--- config.mk ---
export PLATFORM = asap7
export DESIGN_NAME = if_id_queue
export DESIGN_NICKNAME = d
export VERILOG_FILES = /design/src/rtl/if_pkg.sv /design/src/rtl/if_queue_ptr.sv /design/src/rtl/if_id_queue.sv
export SDC_FILE = /design/constraint.sdc
export NUM_CORES = 1
export LEC_CHECK = 0
export ABC_AREA = 1
export BUFFER_PORTS_ARGS = -buffer_cell BUFx2_ASAP7_75t_R
export CAP_MARGIN = 20
export CORE_ASPECT_RATIO = 0.5
export CORE_MARGIN = 1
export CORE_UTILIZATION = 45
export CORNER = TC
export CTS_BUF_LIST = BUFx2_ASAP7_75t_R
export DETAILED_ROUTE_END_ITERATION = 10
export PLACE_DENSITY = 0.65
export SETUP_SLACK_MARGIN = 20.0
export SKIP_CTS_REPAIR_TIMING = 1
export SLEW_MARGIN = 0
export SYNTH_ARGS = -nofsm -noshare
export SYNTH_HDL_FRONTEND = slang
export SYNTH_SLANG_ARGS = --single-unit
export TNS_END_PERCENT = 10
--- constraint.sdc ---
# times in ps, capacitances in fF
create_clock -name clk -period 340 [get_ports clk]
set_input_delay 17 -clock clk [delete_from_list [all_inputs] [get_ports clk]]
set_output_delay 17 -clock clk [all_outputs]
set_load 2 [all_outputs]
--- src/rtl/if_pkg.sv ---
// Shared fetch-side types and constants for the IF -> ID instruction queue.
package if_pkg;
    localparam int          INSTR_W   = 32;
    localparam int          PC_W      = 32;
    localparam logic [31:0] NOP_INSTR = 32'h0000_0000;
    localparam logic [31:0] PC_RESET  = 32'h0000_3000;

    typedef struct packed {
        logic [PC_W-1:0]    pc;
        logic [INSTR_W-1:0] instr;
    } fetch_entry_t;
endpackage

--- src/rtl/if_queue_ptr.sv ---
// Wrap-around queue pointer: load wins over increment, wraps naturally at 2**AW.
module if_queue_ptr #(
    parameter int AW = 2
) (
    input  logic          clk,
    input  logic          reset,
    input  logic          inc,
    input  logic          load,
    input  logic [AW-1:0] load_val,
    output logic [AW-1:0] ptr
);
    logic [AW-1:0] ptr_reg;
    logic [AW-1:0] ptr_next;

    always_comb begin
        ptr_next = ptr_reg;
        if (load) begin
            ptr_next = load_val;
        end else if (inc) begin
            ptr_next = ptr_reg + AW'(1);
        end
    end

    always_ff @(posedge clk or negedge reset) begin
        if (!reset) begin
            ptr_reg <= '0;
        end else begin
            ptr_reg <= ptr_next;
        end
    end

    assign ptr = ptr_reg;
endmodule

--- src/rtl/if_id_queue.sv ---
// Fetch-side instruction queue between PC/IM and decode, with valid/ready
// handshakes on both sides and a flush that discards wrong-path entries.
module if_id_queue
    import if_pkg::*;
#(
    parameter int          DEPTH     = 4,
    parameter int          AW        = $clog2(DEPTH),
    parameter logic [31:0] NOP_INSTR = if_pkg::NOP_INSTR
) (
    input  logic               clk,
    input  logic               reset,
    input  logic               in_valid,
    input  logic [PC_W-1:0]    in_pc,
    input  logic [INSTR_W-1:0] in_instr,
    output logic               in_ready,
    input  logic               flush,
    output logic               out_valid,
    output logic [PC_W-1:0]    out_pc,
    output logic [INSTR_W-1:0] out_instr,
    input  logic               out_ready,
    output logic [AW:0]        count
);
    localparam logic [AW:0] COUNT_FULL = (AW+1)'(DEPTH);

    fetch_entry_t mem_reg [DEPTH];
    fetch_entry_t head;
    logic [AW-1:0] wr_ptr;
    logic [AW-1:0] rd_ptr;
    logic [AW:0]   count_reg;
    logic [AW:0]   count_next;
    logic          push;
    logic          pop;
    logic          push_ok;
    logic          pop_ok;

    // Handshake state comes only from registered occupancy, so in_ready never
    // depends on out_ready and there is no full-queue pass-through.
    assign in_ready  = (count_reg != COUNT_FULL);
    assign out_valid = (count_reg != '0);
    assign push      = in_valid & in_ready;
    assign pop       = out_valid & out_ready;
    assign push_ok   = push & ~flush;
    assign pop_ok    = pop & ~flush;

    always_comb begin
        count_next = count_reg;
        if (flush) begin
            count_next = '0;
        end else if (push_ok && !pop_ok) begin
            count_next = count_reg + (AW+1)'(1);
        end else if (pop_ok && !push_ok) begin
            count_next = count_reg - (AW+1)'(1);
        end
    end

    always_ff @(posedge clk or negedge reset) begin
        if (!reset) begin
            count_reg <= '0;
        end else begin
            count_reg <= count_next;
        end
    end

    if_queue_ptr #(.AW(AW)) u_wr_ptr (
        .clk      (clk),
        .reset    (reset),
        .inc      (push_ok),
        .load     (1'b0),
        .load_val ('0),
        .ptr      (wr_ptr)
    );

    // Flush empties the queue by snapping the read side onto the write side.
    if_queue_ptr #(.AW(AW)) u_rd_ptr (
        .clk      (clk),
        .reset    (reset),
        .inc      (pop_ok),
        .load     (flush),
        .load_val (wr_ptr),
        .ptr      (rd_ptr)
    );

    for (genvar gi = 0; gi < DEPTH; gi++) begin : g_entry
        always_ff @(posedge clk) begin
            if (push_ok && (wr_ptr == AW'(gi))) begin
                mem_reg[gi] <= '{pc: in_pc, instr: in_instr};
            end
        end
    end

    assign head      = mem_reg[rd_ptr];
    assign out_pc    = out_valid ? head.pc    : '0;
    assign out_instr = out_valid ? head.instr : NOP_INSTR;
    assign count     = count_reg;
endmodule

--- asap7_excerpts/config.mk ---
# Excerpt of asap7/config.mk
# The design's config.mk overrides what is set with ?=.
export DONT_USE_CELLS          = *x1p*_ASAP7* *xp*_ASAP7*
export DONT_USE_CELLS          += SDF* ICG*
export IO_PLACER_H             ?= M4
export IO_PLACER_V             ?= M5
export PLACE_DENSITY ?= 0.60
export MIN_ROUTING_LAYER       ?= M2
export MIN_CLK_ROUTING_LAYER   ?= M4
export MAX_ROUTING_LAYER       ?= M7
--- asap7_excerpts/tech.lef ---
# Excerpt of asap7/lef/asap7_tech_1x_201209.lef
LAYER M2
  TYPE ROUTING ;
  DIRECTION HORIZONTAL ;
  WIDTH 0.018 ;
  PITCH 0.045 0.036 ;
END M2
LAYER M3
  TYPE ROUTING ;
  DIRECTION VERTICAL ;
  PITCH 0.036 ;
  WIDTH 0.018 ;
END M3
LAYER M4
  TYPE ROUTING ;
  DIRECTION HORIZONTAL ;
  PITCH 0.048 ;
  WIDTH 0.024 ;
END M4
LAYER M5
  TYPE ROUTING ;
  DIRECTION VERTICAL ;
  PITCH 0.048 ;
  WIDTH 0.024 ;
END M5
LAYER M6
  TYPE ROUTING ;
  DIRECTION HORIZONTAL ;
  PITCH 0.064 ;
  WIDTH 0.032 ;
END M6
LAYER M7
  TYPE ROUTING ;
  DIRECTION VERTICAL ;
  PITCH 0.064 ;
  WIDTH 0.032 ;
  TYPE ROUTING ;
  DIRECTION VERTICAL ;
END M7
# Excerpt of asap7/lef/asap7sc7p5t_28_R_1x_220121a.lef
SITE asap7sc7p5t
  CLASS CORE ;
  SIZE 0.054 BY 0.270 ;
END asap7sc7p5t
--- asap7_excerpts/setRC.tcl ---
# Excerpt of asap7/setRC.tcl
# kohm/um and fF/um, for estimates until the routed wires are extracted.
set_layer_rc -layer M2 -resistance 4.62311E-02 -capacitance 1.84542E-01
set_layer_rc -layer M3 -resistance 3.63251E-02 -capacitance 1.53955E-01
set_layer_rc -layer M4 -resistance 2.03083E-02 -capacitance 1.89434E-01
set_layer_rc -layer M5 -resistance 1.93005E-02 -capacitance 1.71593E-01
set_layer_rc -layer M6 -resistance 1.18619E-02 -capacitance 1.76146E-01
set_layer_rc -layer M7 -resistance 1.25311E-02 -capacitance 1.47030E-01
set_wire_rc -signal -resistance 3.23151E-02 -capacitance 1.73323E-01
set_wire_rc -clock -resistance 5.13971E-02 -capacitance 1.44549E-01
--- asap7_excerpts/cells.lib ---
/* Excerpt of the cell library that the flow read, with its values unchanged. It holds, for a
   selection of cell families, the type with the most total area after synthesis. Some cells of the
   worst setup path after synthesis are included. Delay tables are given for some arcs of that path,
   cut to the rows and columns near its slews and loads. The other tables are samples, cut to their
   first index points. Units and nominal conditions, the same in each file, are given once.
   Everything else is left out. */
/* asap7/lib/NLDM/asap7sc7p5t_AO_RVT_TT_nldm_211120.lib.gz */
library (asap7sc7p5t_AO_RVT_TT_nldm_211120) {
  delay_model : table_lookup;
  capacitive_load_unit (1,ff);
  leakage_power_unit : "1pW";
  time_unit : "1ps";
  voltage_unit : "1V";
  input_threshold_pct_fall : 50;
  input_threshold_pct_rise : 50;
  nom_temperature : 25;
  nom_voltage : 0.7;
  output_threshold_pct_fall : 50;
  output_threshold_pct_rise : 50;
  slew_lower_threshold_pct_fall : 10;
  slew_lower_threshold_pct_rise : 10;
  slew_upper_threshold_pct_fall : 90;
  slew_upper_threshold_pct_rise : 90;
  operating_conditions (PVT_0P7V_25C) {
    process : 1;
    temperature : 25;
    voltage : 0.7;
  }
  lu_table_template (delay_template_7x7_x1) {
    variable_1 : input_net_transition;
    variable_2 : total_output_net_capacitance;
  }
  power_lut_template (power_template_7x7_x1) {
    variable_1 : input_transition_time;
    variable_2 : total_output_net_capacitance;
  }
  cell (AO21x1_ASAP7_75t_R) {
    area : 0.08748;
    leakage_power () {
      value : 121.333;
    }
    pin (Y) {
      direction : output;
      function : "(A1 * A2) + (B)";
      internal_power () {
        related_pin : "B";
        when : "(!A1 * !A2)";
        rise_power (power_template_7x7_x1) {
          index_1 ("5, 10, 20");
          index_2 ("0.72, 1.44");
          values ( \
            "0.101072, 0.105126", \
            "0.096912, 0.100737", \
            "0.092836, 0.0960597" \
          );
        }
      }
    }
    pin (A1) {
      direction : input;
      capacitance : 0.556025;
      rise_capacitance : 0.556025;
      fall_capacitance : 0.547479;
    }
    pin (A2) {
      direction : input;
      capacitance : 0.57002;
      rise_capacitance : 0.57002;
      fall_capacitance : 0.56961;
    }
    pin (B) {
      direction : input;
      capacitance : 0.570737;
      rise_capacitance : 0.56451;
      fall_capacitance : 0.570737;
    }
  }
  cell (AO21x2_ASAP7_75t_R) {
    area : 0.10206;
    pin (Y) {
      direction : output;
      function : "(A1 * A2) + (B)";
      timing () {
        related_pin : "A2";
        timing_sense : positive_unate;
        timing_type : combinational;
        cell_rise (delay_template_7x7_x1) {
          index_1 ("10, 20, 40");
          index_2 ("1.44, 2.88, 5.76");
          values ( \
            "21.8529, 25.5125, 31.8689", \
            "24.8748, 28.5894, 34.9262", \
            "30.2295, 33.9394, 40.3208" \
          );
        }
      }
    }
    pin (A1) {
      direction : input;
      capacitance : 0.556339;
      rise_capacitance : 0.556339;
      fall_capacitance : 0.548766;
    }
    pin (A2) {
      direction : input;
      capacitance : 0.5718;
      rise_capacitance : 0.5718;
      fall_capacitance : 0.571398;
    }
    pin (B) {
      direction : input;
      capacitance : 0.572446;
      rise_capacitance : 0.565206;
      fall_capacitance : 0.572446;
    }
  }
}
/* asap7/lib/NLDM/asap7sc7p5t_INVBUF_RVT_TT_nldm_220122.lib.gz */
library (asap7sc7p5t_INVBUF_RVT_TT_nldm_211120) {
  lu_table_template (delay_template_7x7_x1) {
    variable_1 : input_net_transition;
    variable_2 : total_output_net_capacitance;
  }
  cell (BUFx4f_ASAP7_75t_R) {
    area : 0.11664;
    pin (Y) {
      direction : output;
      function : "A";
      timing () {
        related_pin : "A";
        timing_sense : positive_unate;
        timing_type : combinational;
        cell_rise (delay_template_7x7_x1) {
          index_1 ("20, 40, 80");
          index_2 ("2.88, 5.76, 11.52");
          values ( \
            "21.4466, 24.7324, 30.7449", \
            "26.5543, 29.9432, 36.0322", \
            "33.5694, 37.0291, 43.1207" \
          );
        }
      }
    }
    pin (A) {
      direction : input;
      capacitance : 1.00419;
      rise_capacitance : 1.00419;
      fall_capacitance : 1.00375;
    }
  }
  cell (INVx4_ASAP7_75t_R) {
    area : 0.08748;
    pin (Y) {
      direction : output;
      function : "!A";
      timing () {
        related_pin : "A";
        timing_sense : negative_unate;
        timing_type : combinational;
        cell_fall (delay_template_7x7_x1) {
          index_1 ("20, 40, 80");
          index_2 ("2.88, 5.76, 11.52");
          values ( \
            "9.68742, 13.0611, 18.2537", \
            "12.6876, 17.405, 24.3913", \
            "16.5167, 23.0462, 32.7445" \
          );
        }
      }
    }
    pin (A) {
      direction : input;
      capacitance : 2.33645;
      rise_capacitance : 2.3361;
      fall_capacitance : 2.33645;
    }
  }
}
/* asap7/lib/NLDM/asap7sc7p5t_SEQ_RVT_TT_nldm_220123.lib */
library (asap7sc7p5t_SEQ_RVT_TT_nldm_220123) {
  lu_table_template (delay_template_7x7) {
    variable_1 : input_net_transition;
    variable_2 : total_output_net_capacitance;
  }
  power_lut_template (passive_power_template_7x1) {
    variable_1 : input_transition_time;
  }
  cell (DFFASRHQNx1_ASAP7_75t_R) {
    area : 0.37908;
    pin (QN) {
      direction : output;
      function : "IQN";
      timing () {
        related_pin : "CLK";
        timing_sense : non_unate;
        timing_type : rising_edge;
        cell_fall (delay_template_7x7) {
          index_1 ("5, 10");
          index_2 ("1.44, 2.88, 5.76, 11.52");
          values ( \
            "58.133, 67.2161, 80.6453, 102.26", \
            "59.8579, 68.9454, 82.3745, 103.994" \
          );
        }
      }
    }
    pin (CLK) {
      direction : input;
      capacitance : 0.462899;
      rise_capacitance : 0.462899;
      fall_capacitance : 0.461096;
    }
    pin (D) {
      direction : input;
      capacitance : 0.561679;
      rise_capacitance : 0.561679;
      fall_capacitance : 0.558755;
    }
    pin (RESETN) {
      direction : input;
      capacitance : 0.73979;
      rise_capacitance : 0.73979;
      fall_capacitance : 0.737324;
    }
    pin (SETN) {
      direction : input;
      capacitance : 1.07945;
      rise_capacitance : 1.07724;
      fall_capacitance : 1.07945;
    }
    ff (IQN,IQNN) {
      clear : "!SETN";
      clocked_on : "CLK";
      next_state : "!D";
      preset : "!RESETN";
    }
  }
  cell (DFFHQNx1_ASAP7_75t_R) {
    area : 0.2916;
    leakage_power () {
      value : 229.737;
    }
    pin (QN) {
      direction : output;
      function : "IQN";
    }
    pin (CLK) {
      direction : input;
      capacitance : 0.474736;
      rise_capacitance : 0.474467;
      fall_capacitance : 0.474736;
      internal_power () {
        when : "(!D * !QN)";
        fall_power (passive_power_template_7x1) {
          index_1 ("5, 10");
          values ( \
            "0.573837, 0.570405" \
          );
        }
      }
    }
    pin (D) {
      direction : input;
      capacitance : 0.558822;
      rise_capacitance : 0.558822;
      fall_capacitance : 0.555706;
    }
    ff (IQN,IQNN) {
      clocked_on : "CLK";
      next_state : "!D";
    }
  }
}
/* asap7/lib/NLDM/asap7sc7p5t_SIMPLE_RVT_TT_nldm_211120.lib.gz */
library (asap7sc7p5t_SIMPLE_RVT_TT_nldm_211120) {
  lu_table_template (delay_template_7x7_x1) {
    variable_1 : input_net_transition;
    variable_2 : total_output_net_capacitance;
  }
  cell (NAND2x2_ASAP7_75t_R) {
    area : 0.1458;
    pin (Y) {
      direction : output;
      function : "(!A) + (!B)";
      timing () {
        related_pin : "A";
        timing_sense : negative_unate;
        timing_type : combinational;
        cell_rise (delay_template_7x7_x1) {
          index_1 ("20, 40, 80");
          index_2 ("5.76, 11.52");
          values ( \
            "24.5359, 36.0475", \
            "32.0861, 43.7188", \
            "43.8463, 58.3173" \
          );
        }
      }
      timing () {
        related_pin : "B";
        timing_sense : negative_unate;
        timing_type : combinational;
        cell_fall (delay_template_7x7_x1) {
          index_1 ("20, 40, 80, 160");
          index_2 ("2.88, 5.76");
          values ( \
            "13.2746, 17.8812", \
            "17.0663, 23.338", \
            "21.5632, 30.1308", \
            "26.8865, 38.7054" \
          );
        }
      }
    }
    pin (A) {
      direction : input;
      capacitance : 1.92205;
      rise_capacitance : 1.92205;
      fall_capacitance : 1.84754;
    }
    pin (B) {
      direction : input;
      capacitance : 2.03952;
      rise_capacitance : 2.03814;
      fall_capacitance : 2.03952;
    }
  }
  cell (NOR2x1_ASAP7_75t_R) {
    area : 0.08748;
    leakage_power () {
      value : 82.0628;
    }
    pin (Y) {
      direction : output;
      function : "(!A * !B)";
    }
    pin (A) {
      direction : input;
      capacitance : 1.00136;
      rise_capacitance : 0.963743;
      fall_capacitance : 1.00136;
    }
    pin (B) {
      direction : input;
      capacitance : 1.01718;
      rise_capacitance : 1.01718;
      fall_capacitance : 1.01471;
    }
  }
  cell (NOR2x2_ASAP7_75t_R) {
    area : 0.1458;
    pin (Y) {
      direction : output;
      function : "(!A * !B)";
      timing () {
        related_pin : "B";
        timing_sense : negative_unate;
        timing_type : combinational;
        cell_rise (delay_template_7x7_x1) {
          index_1 ("10, 20, 40");
          index_2 ("2.88, 5.76");
          values ( \
            "12.8734, 18.6496", \
            "16.01, 21.7877", \
            "20.4957, 27.949" \
          );
        }
      }
    }
    pin (A) {
      direction : input;
      capacitance : 1.93079;
      rise_capacitance : 1.86264;
      fall_capacitance : 1.93079;
    }
    pin (B) {
      direction : input;
      capacitance : 2.05083;
      rise_capacitance : 2.05083;
      fall_capacitance : 2.04352;
    }
  }
}
* After elaboration in Yosys (flattened, before gate mapping)
Memory sizes are Yosys's and may differ from the RTL's.
Index checks and enable logic that the tools add are counted.
** Operators by class
- Reduce and logical (&&, ||, !) cells :: 15
- Bitwise operators :: 5
- $add $sub $neg :: 4
- Multiplexer cells :: 24
- Eq/ne operators :: 4
** Operators with widths (count)
- 64-bit two-way mux :: 3
- 64-bit OR reduction :: 3
- 32-bit two-way mux :: 2
- 1-bit two-way mux :: 11
- 2-bit two-way mux :: 5
- 3-bit two-way mux :: 3
- 1-bit logical AND :: 6
- 3-bit nonzero test :: 2
- 2-bit by 1-bit adder with 2-bit output, second input constant :: 2
- 1-bit bitwise AND :: 4
- 2-bit equality test, second input constant :: 2
- 3-bit by 1-bit adder with 3-bit output, second input constant :: 1
- 3-bit != test, second input constant :: 1
- 3-bit by 1-bit subtractor with 3-bit output, second input constant :: 1
- 2-bit by 1-bit equality test with 1-bit output, second input constant :: 1
- 1-bit zero test :: 2
- 2-bit zero test :: 1
- 2-bit nonzero test :: 1
- 1-bit inverter :: 1
** Storage, ports and cells
- Bits in writable memories :: 256
- Flip-flop bits (word level) :: 7
- Output and inout bits :: 69
- Memories :: 1
- Word-level logic and storage cells :: 56
- Bits of input ports :: 69
** Memory list
- mem_reg :: depth 4, bits a word 64, rd ports 1, clocked after Yosys merged registers in 0, write ports 1, line if_id_queue.sv:25 : fetch_entry_t mem_reg [DEPTH];

* Depth between registers and ports, before layout
- Word-level depth :: 10
- Depth in mapped cells :: 10

* Cells and area by module
A second synthesis with hierarchy kept.
** Second synthesis, totals
- Cell total of the unflattened synthesis :: 1273
- Area, all modules :: 172.686 µm²
** Modules (own cells, without submodules)
- if_id_queue :: area each 168.807 µm², cells an instance 1243, instances 1, sequential area each 75.787 µm²
- if_queue_ptr :: area each 1.939 µm², cells an instance 15, instances 2, sequential area each 0.758 µm²

* Worst setup path after synthesis
OpenSTA, ideal clock, no wires.
- Path type :: register -> register
- From :: register count_reg[1] (netlist: count[1])
- To :: memory mem_reg[3][43] (netlist name)
- Buffers on the path :: 2
- Setup slack :: 41.7 ps
- Stages on the path, launching flop included :: 9
- Arrival :: 281.2 ps
- Clock period less this slack :: 298.3 ps
- Path through :: DFFASRHQNx1 > NAND2x2 > INVx4 > AOI21x1 > NAND2x2 > NOR2x2 > BUFx4f > BUFx4f > AO21x2
** Between the ends
- Cells in the longest elaborated chain, start to end :: 10
** RTL lines
- start, declared :: line if_id_queue.sv:29 : logic [AW:0] count_reg;
- start signal, assigned :: line if_id_queue.sv:60 : count_reg <= count_next;
- 3-bit != test * :: line if_id_queue.sv:38 : assign in_ready = (count_reg != COUNT_FULL);
- 1-bit bitwise AND * :: line if_id_queue.sv:40 : assign push = in_valid & in_ready;
- 1-bit bitwise AND * :: line if_id_queue.sv:42 : assign push_ok = push & ~flush;
- 1-bit logical AND :: line if_id_queue.sv:85 : if (push_ok && (wr_ptr == AW'(gi))) begin
- 1-bit two-way mux :: line if_id_queue.sv:85
- 1-bit two-way mux (implied by the code) :: line if_id_queue.sv:86 : mem_reg[gi] <= '{pc: in_pc, instr: in_instr};
- 64-bit OR reduction (no line)
- 2-bit two-way mux (no line) / 1-bit two-way mux (equally long branches) (3 in a row)
- end, declared :: line if_id_queue.sv:25
Mark *: on every way between the ends. The rest lies on a longest branch, timed or not.

* Worst setup path in the final report
- From :: register u_rd_ptr.ptr_reg[0] (netlist: u_rd_ptr.ptr[0])
- To :: output out_instr[1]
** Between the ends
- Cells in the longest elaborated chain, start to end :: 2
** RTL lines
- start, declared :: line if_queue_ptr.sv:12 : logic [AW-1:0] ptr_reg;
- start signal, assigned :: line if_queue_ptr.sv:28 : ptr_reg <= ptr_next;
- memory 4 x 64 bit
- 32-bit two-way mux :: line if_id_queue.sv:93 : assign out_instr = out_valid ? head.instr : NOP_INSTR;
- end, declared :: line if_id_queue.sv:19 : output logic [INSTR_W-1:0] out_instr,
No other way between the ends.

* Use of the excerpt's cells after synthesis
** Instances and area
- DFFHQNx1 :: count 256, area 74.650 µm²
- AO21x1 :: count 363, area 31.755 µm²
- NOR2x1 :: count 263, area 23.007 µm²
- AO21x2 :: count 152, area 15.513 µm²
- DFFASRHQNx1 :: count 7, area 2.654 µm²
- BUFx4f :: count 8, area 0.933 µm²
- NAND2x2 :: count 2, area 0.292 µm²
- NOR2x2 :: count 2, area 0.292 µm²
- INVx4 :: count 1, area 0.087 µm²
- other types (20) :: count 199, area 23.897 µm²
- all cells :: count 1253, area 173.079 µm²

* Cell delays on the worst setup path before layout
OpenSTA, ideal clock, no wires.
** Start of the path
- Path type :: register -> register
- Clock arrival at the launching flip-flop :: 0.0 ps
** Arcs
- DFFASRHQNx1 :: pins CLK to QN, transitions rise to fall, input slew 0.0 ps, fanout 4, output load 4.57 fF, cell delay 73.3 ps
- NAND2x2 :: pins A to Y, transitions fall to rise, input slew 48.9 ps, fanout 5, output load 6.37 fF, cell delay 36.0 ps
- INVx4 :: pins A to Y, transitions rise to fall, input slew 42.3 ps, fanout 4, output load 3.43 fF, cell delay 13.8 ps
- AOI21x1 :: pins A2 to Y, transitions fall to rise, input slew 15.2 ps, fanout 6, output load 6.34 fF, cell delay 34.9 ps
- NAND2x2 :: pins B to Y, transitions rise to fall, input slew 60.8 ps, fanout 3, output load 5.01 fF, cell delay 24.9 ps
- NOR2x2 :: pins B to Y, transitions fall to rise, input slew 30.2 ps, fanout 2, output load 3.35 fF, cell delay 19.4 ps
- BUFx4f :: pins A to Y, transitions rise to rise, input slew 25.6 ps, fanout 10, output load 10.15 fF, cell delay 30.8 ps
- BUFx4f :: pins A to Y, transitions rise to rise, input slew 26.4 ps, fanout 10, output load 5.72 fF, cell delay 26.3 ps
- AO21x2 :: pins A2 to Y, transitions rise to rise, input slew 16.9 ps, fanout 1, output load 0.56 fF, cell delay 21.7 ps
** At the end point
- Arrival :: 281.2 ps
- Data required time :: 322.9 ps
- Setup slack :: 41.7 ps

==> reports/results.txt <==
Clk Latency, worst-skew pair -> 98 ps
Synth cell types -> 29
Vias per cell -> 7.10
Vias in the first global route -> 11200
Final GP Congestion -> 0.537
Dominant synthesized flop cell -> DFFHQNx1
Max Fclk -> 2750 MHz
Worst slew pin tran -> 133 ps
GRT busiest layer -> M2
Most common cell in the netlist -> AO21x1
RSZ-0062 raised after global routing -> true
WP data arrival -> 347 ps
Most used cell, CP -> AO21x1
Area contributors post-synth -> DFFHQNx1, AO21x1, NOR2x1
Core area -> 381 um2
Synth cell count leaders -> AO21x1, NOR2x1, DFFHQNx1
Setup slack after layout -> -23.6 ps
Cell area after synthesis -> 173 um2
Syn-to-layout area delta -> 21.3%
Final HPWL DP -> 2.06 mm
Cell taking the most area after synthesis -> DFFHQNx1
Root Driver -> BUFx2
Tot Pwr -> 5280 uW
Chip width -> 29.7 um
GR Util M2 -> 20.1%
Via Count -> 13000
DIE AREA -> 472 um2
H-tree depth -> 2
Final ANT Viol Nets -> 0
#FFs+latches synth -> 263
HP Class -> primary input to flop
PwrDens -> 25200 nW/um2
Storage element area -> 77.3 um2
Setup CP Type -> flop to primary output
Yosys warning total -> 1
Peak supply drop -> 6210 uV
Multi-input combinational cell area -> 81.8 um2
Final Hold Fails -> 0
Crit path capture type -> primary output
Residual DRC count -> 0
Share of the synthesized area in the top cell type -> 43.1%
Tmin final -> 364 ps
Worst EP required -> 323 ps
Final setup fails -> 82
DR pass1 iterations -> 4
I/O pins -> 138
Max FFs per register -> 256
Final Max Tran Viols -> 0
Worst hold slack -> 9.66 ps
Layout cell share with drive strength beyond 1 -> 42.7%
Max-cap violations -> 0
Clock Path Buffers -> 3
Critical Path Slowest Stage Cell -> DFFASRHQNx1
TritonCTS clock tree -> built
Setup TNS -> -1227 ps
Nets -> 1755
Drt wl/cell -> 2.13 um
Syn Inst Count -> 1253
Global-route track usage on M3 -> 17.6%
I/O Buffers -> 137
Die H -> 15.9 um
Startpoint types -> flop
CP bufs+invs -> 4
Status -> finished with violations
Asr flop ratio synth -> 2.66%
First-pass GRT wire length -> 5.42 mm
Tot GR Track Use -> 8.73%
Clock-pin slew on the worst setup and hold paths -> 26 ps
Overflow after GRT -> 0
Part of the cycle the worst path needs -> 107%
Max FO, Critical Path -> 10
Cells along the critical path -> BUFx6f > INVx11 > BUFx12f > AO21x1 > AO21x1 > AOI21x1 > BUFx3
Top delay family on crit path -> buffers and inverters
Mean Syn Cell Area -> 0.138 um2
DRT iter0 DRCs -> 273
Filler cell count -> 1955
Fin cells -> 1832
Post-placement cell count -> 1447
CP peak stage delay -> 82 ps
Worst Skew -> 9.62 ps
N_diodes -> 0
Initial core utilization -> 45.4%
CTS sink cnt -> 263
Pin count of the biggest net entering global routing -> 131
DRT Wirelength -> 3.90 mm
Sequential area share after synthesis -> 44.7%
M4 Use GR -> 2.24%
Rows -> 51
Num CTS Buffers -> 44
Failing checks -> setup timing
Worst slew margin -> 58.5%
Leak -> 0.173 uW
-- layer usage --
layer | wire length [um] | part of all wire [%]
M6 | 0 | 0
M2 | 1510 | 39
M5 | 166 | 4.3
M4 | 368 | 9.4
M3 | 1860 | 48
M7 | 0 | 0
-- metrics by stage --
| step | worst slack (ps) | area (um2) | utilization, % |
|---|---|---|---|
| 4_1_cts | -60.2 | 181 | 47.5 |
| 3_3_place_gp | 20.0 | 177 | 46.3 |
| 5_1_grt | -41.7 | 210 | 55.0 |
| 6_report | -23.6 | 210 | 55.0 |
| 2_1_floorplan | 41.7 | 173 | - |
| 3_5_place_dp | 14.3 | 177 | 46.3 |
-- report_power, final --
part	internal, uW	switching [uW]	total [uW]
Sequential	1780	341	2120
Clock	181	313	494
Combinational	1490	1180	2670
-- path summary, 6_finish.rpt --
kind,slack [ps],from,depth (start not counted),endpoint
setup / recovery,-24,u_rd_ptr.ptr[0],7,out_instr[1]
hold / removal,10,in_pc[6],6,mem_reg[0][38]
setup reg to reg,-7,count[0],8,mem_reg[2][27]
hold reg to reg,70,mem_reg[1][14],2,mem_reg[1][14]
max in group asynchronous,294,reset,8,count[0]
min in group asynchronous,22,reset,8,u_wr_ptr.ptr[0]
-- tightest hold or removal path: stages --
cell and delay, ps:
BUFx2 15, BUFx2 17, BUFx2 17, BUFx2 17
BUFx2 20, AO21x1 21
-- logic make-up (layout without fill, tap and decap cells) --
logic type      Yosys count  count (layout)  share of synthesized area (%)
buf+inv                 116             561                           8.36
flops                   263             263                           44.7
simple gates            282             282                           14.4
xor+xnor                  2               2                          0.185
other cells               1               7                         0.0253
compound gates          589             589                           32.3
-- area by class of cell --
type                       count  area share, %
clock buffer                  62           2.15
clock inverter                 2         0.0556
inverter                      11          0.368
multi-input combinational    873           39.0
sequential                   263           36.8
tap                          128           1.78
tie                            7          0.146
timing repair buffer         484           19.6
timing repair inverter         2         0.0972
-- cell usage in the layout (no fill, tap or decap), types with 2 or more instances in the layout --
cell type	count
BUFx12f	5
BUFx4	2
DFFASRHQNx1	7
INVx2	3
AO21x2	152
INVx5	3
XOR2x2	2
AOI21x1	67
BUFx2	435
BUFx8	2
OAI21x1	5
NOR2x1	254
BUFx6f	9
AO21x1	363
NOR2x2	11
BUFx4f	2
NAND2x1	8
BUFx16f	6
NAND2x2	2
INVx1	6
TIEHIx1	7
BUFx3	76
BUFx10	6
DFFHQNx1	256
AND3x2	2
(Power assumes the default switching activity.)
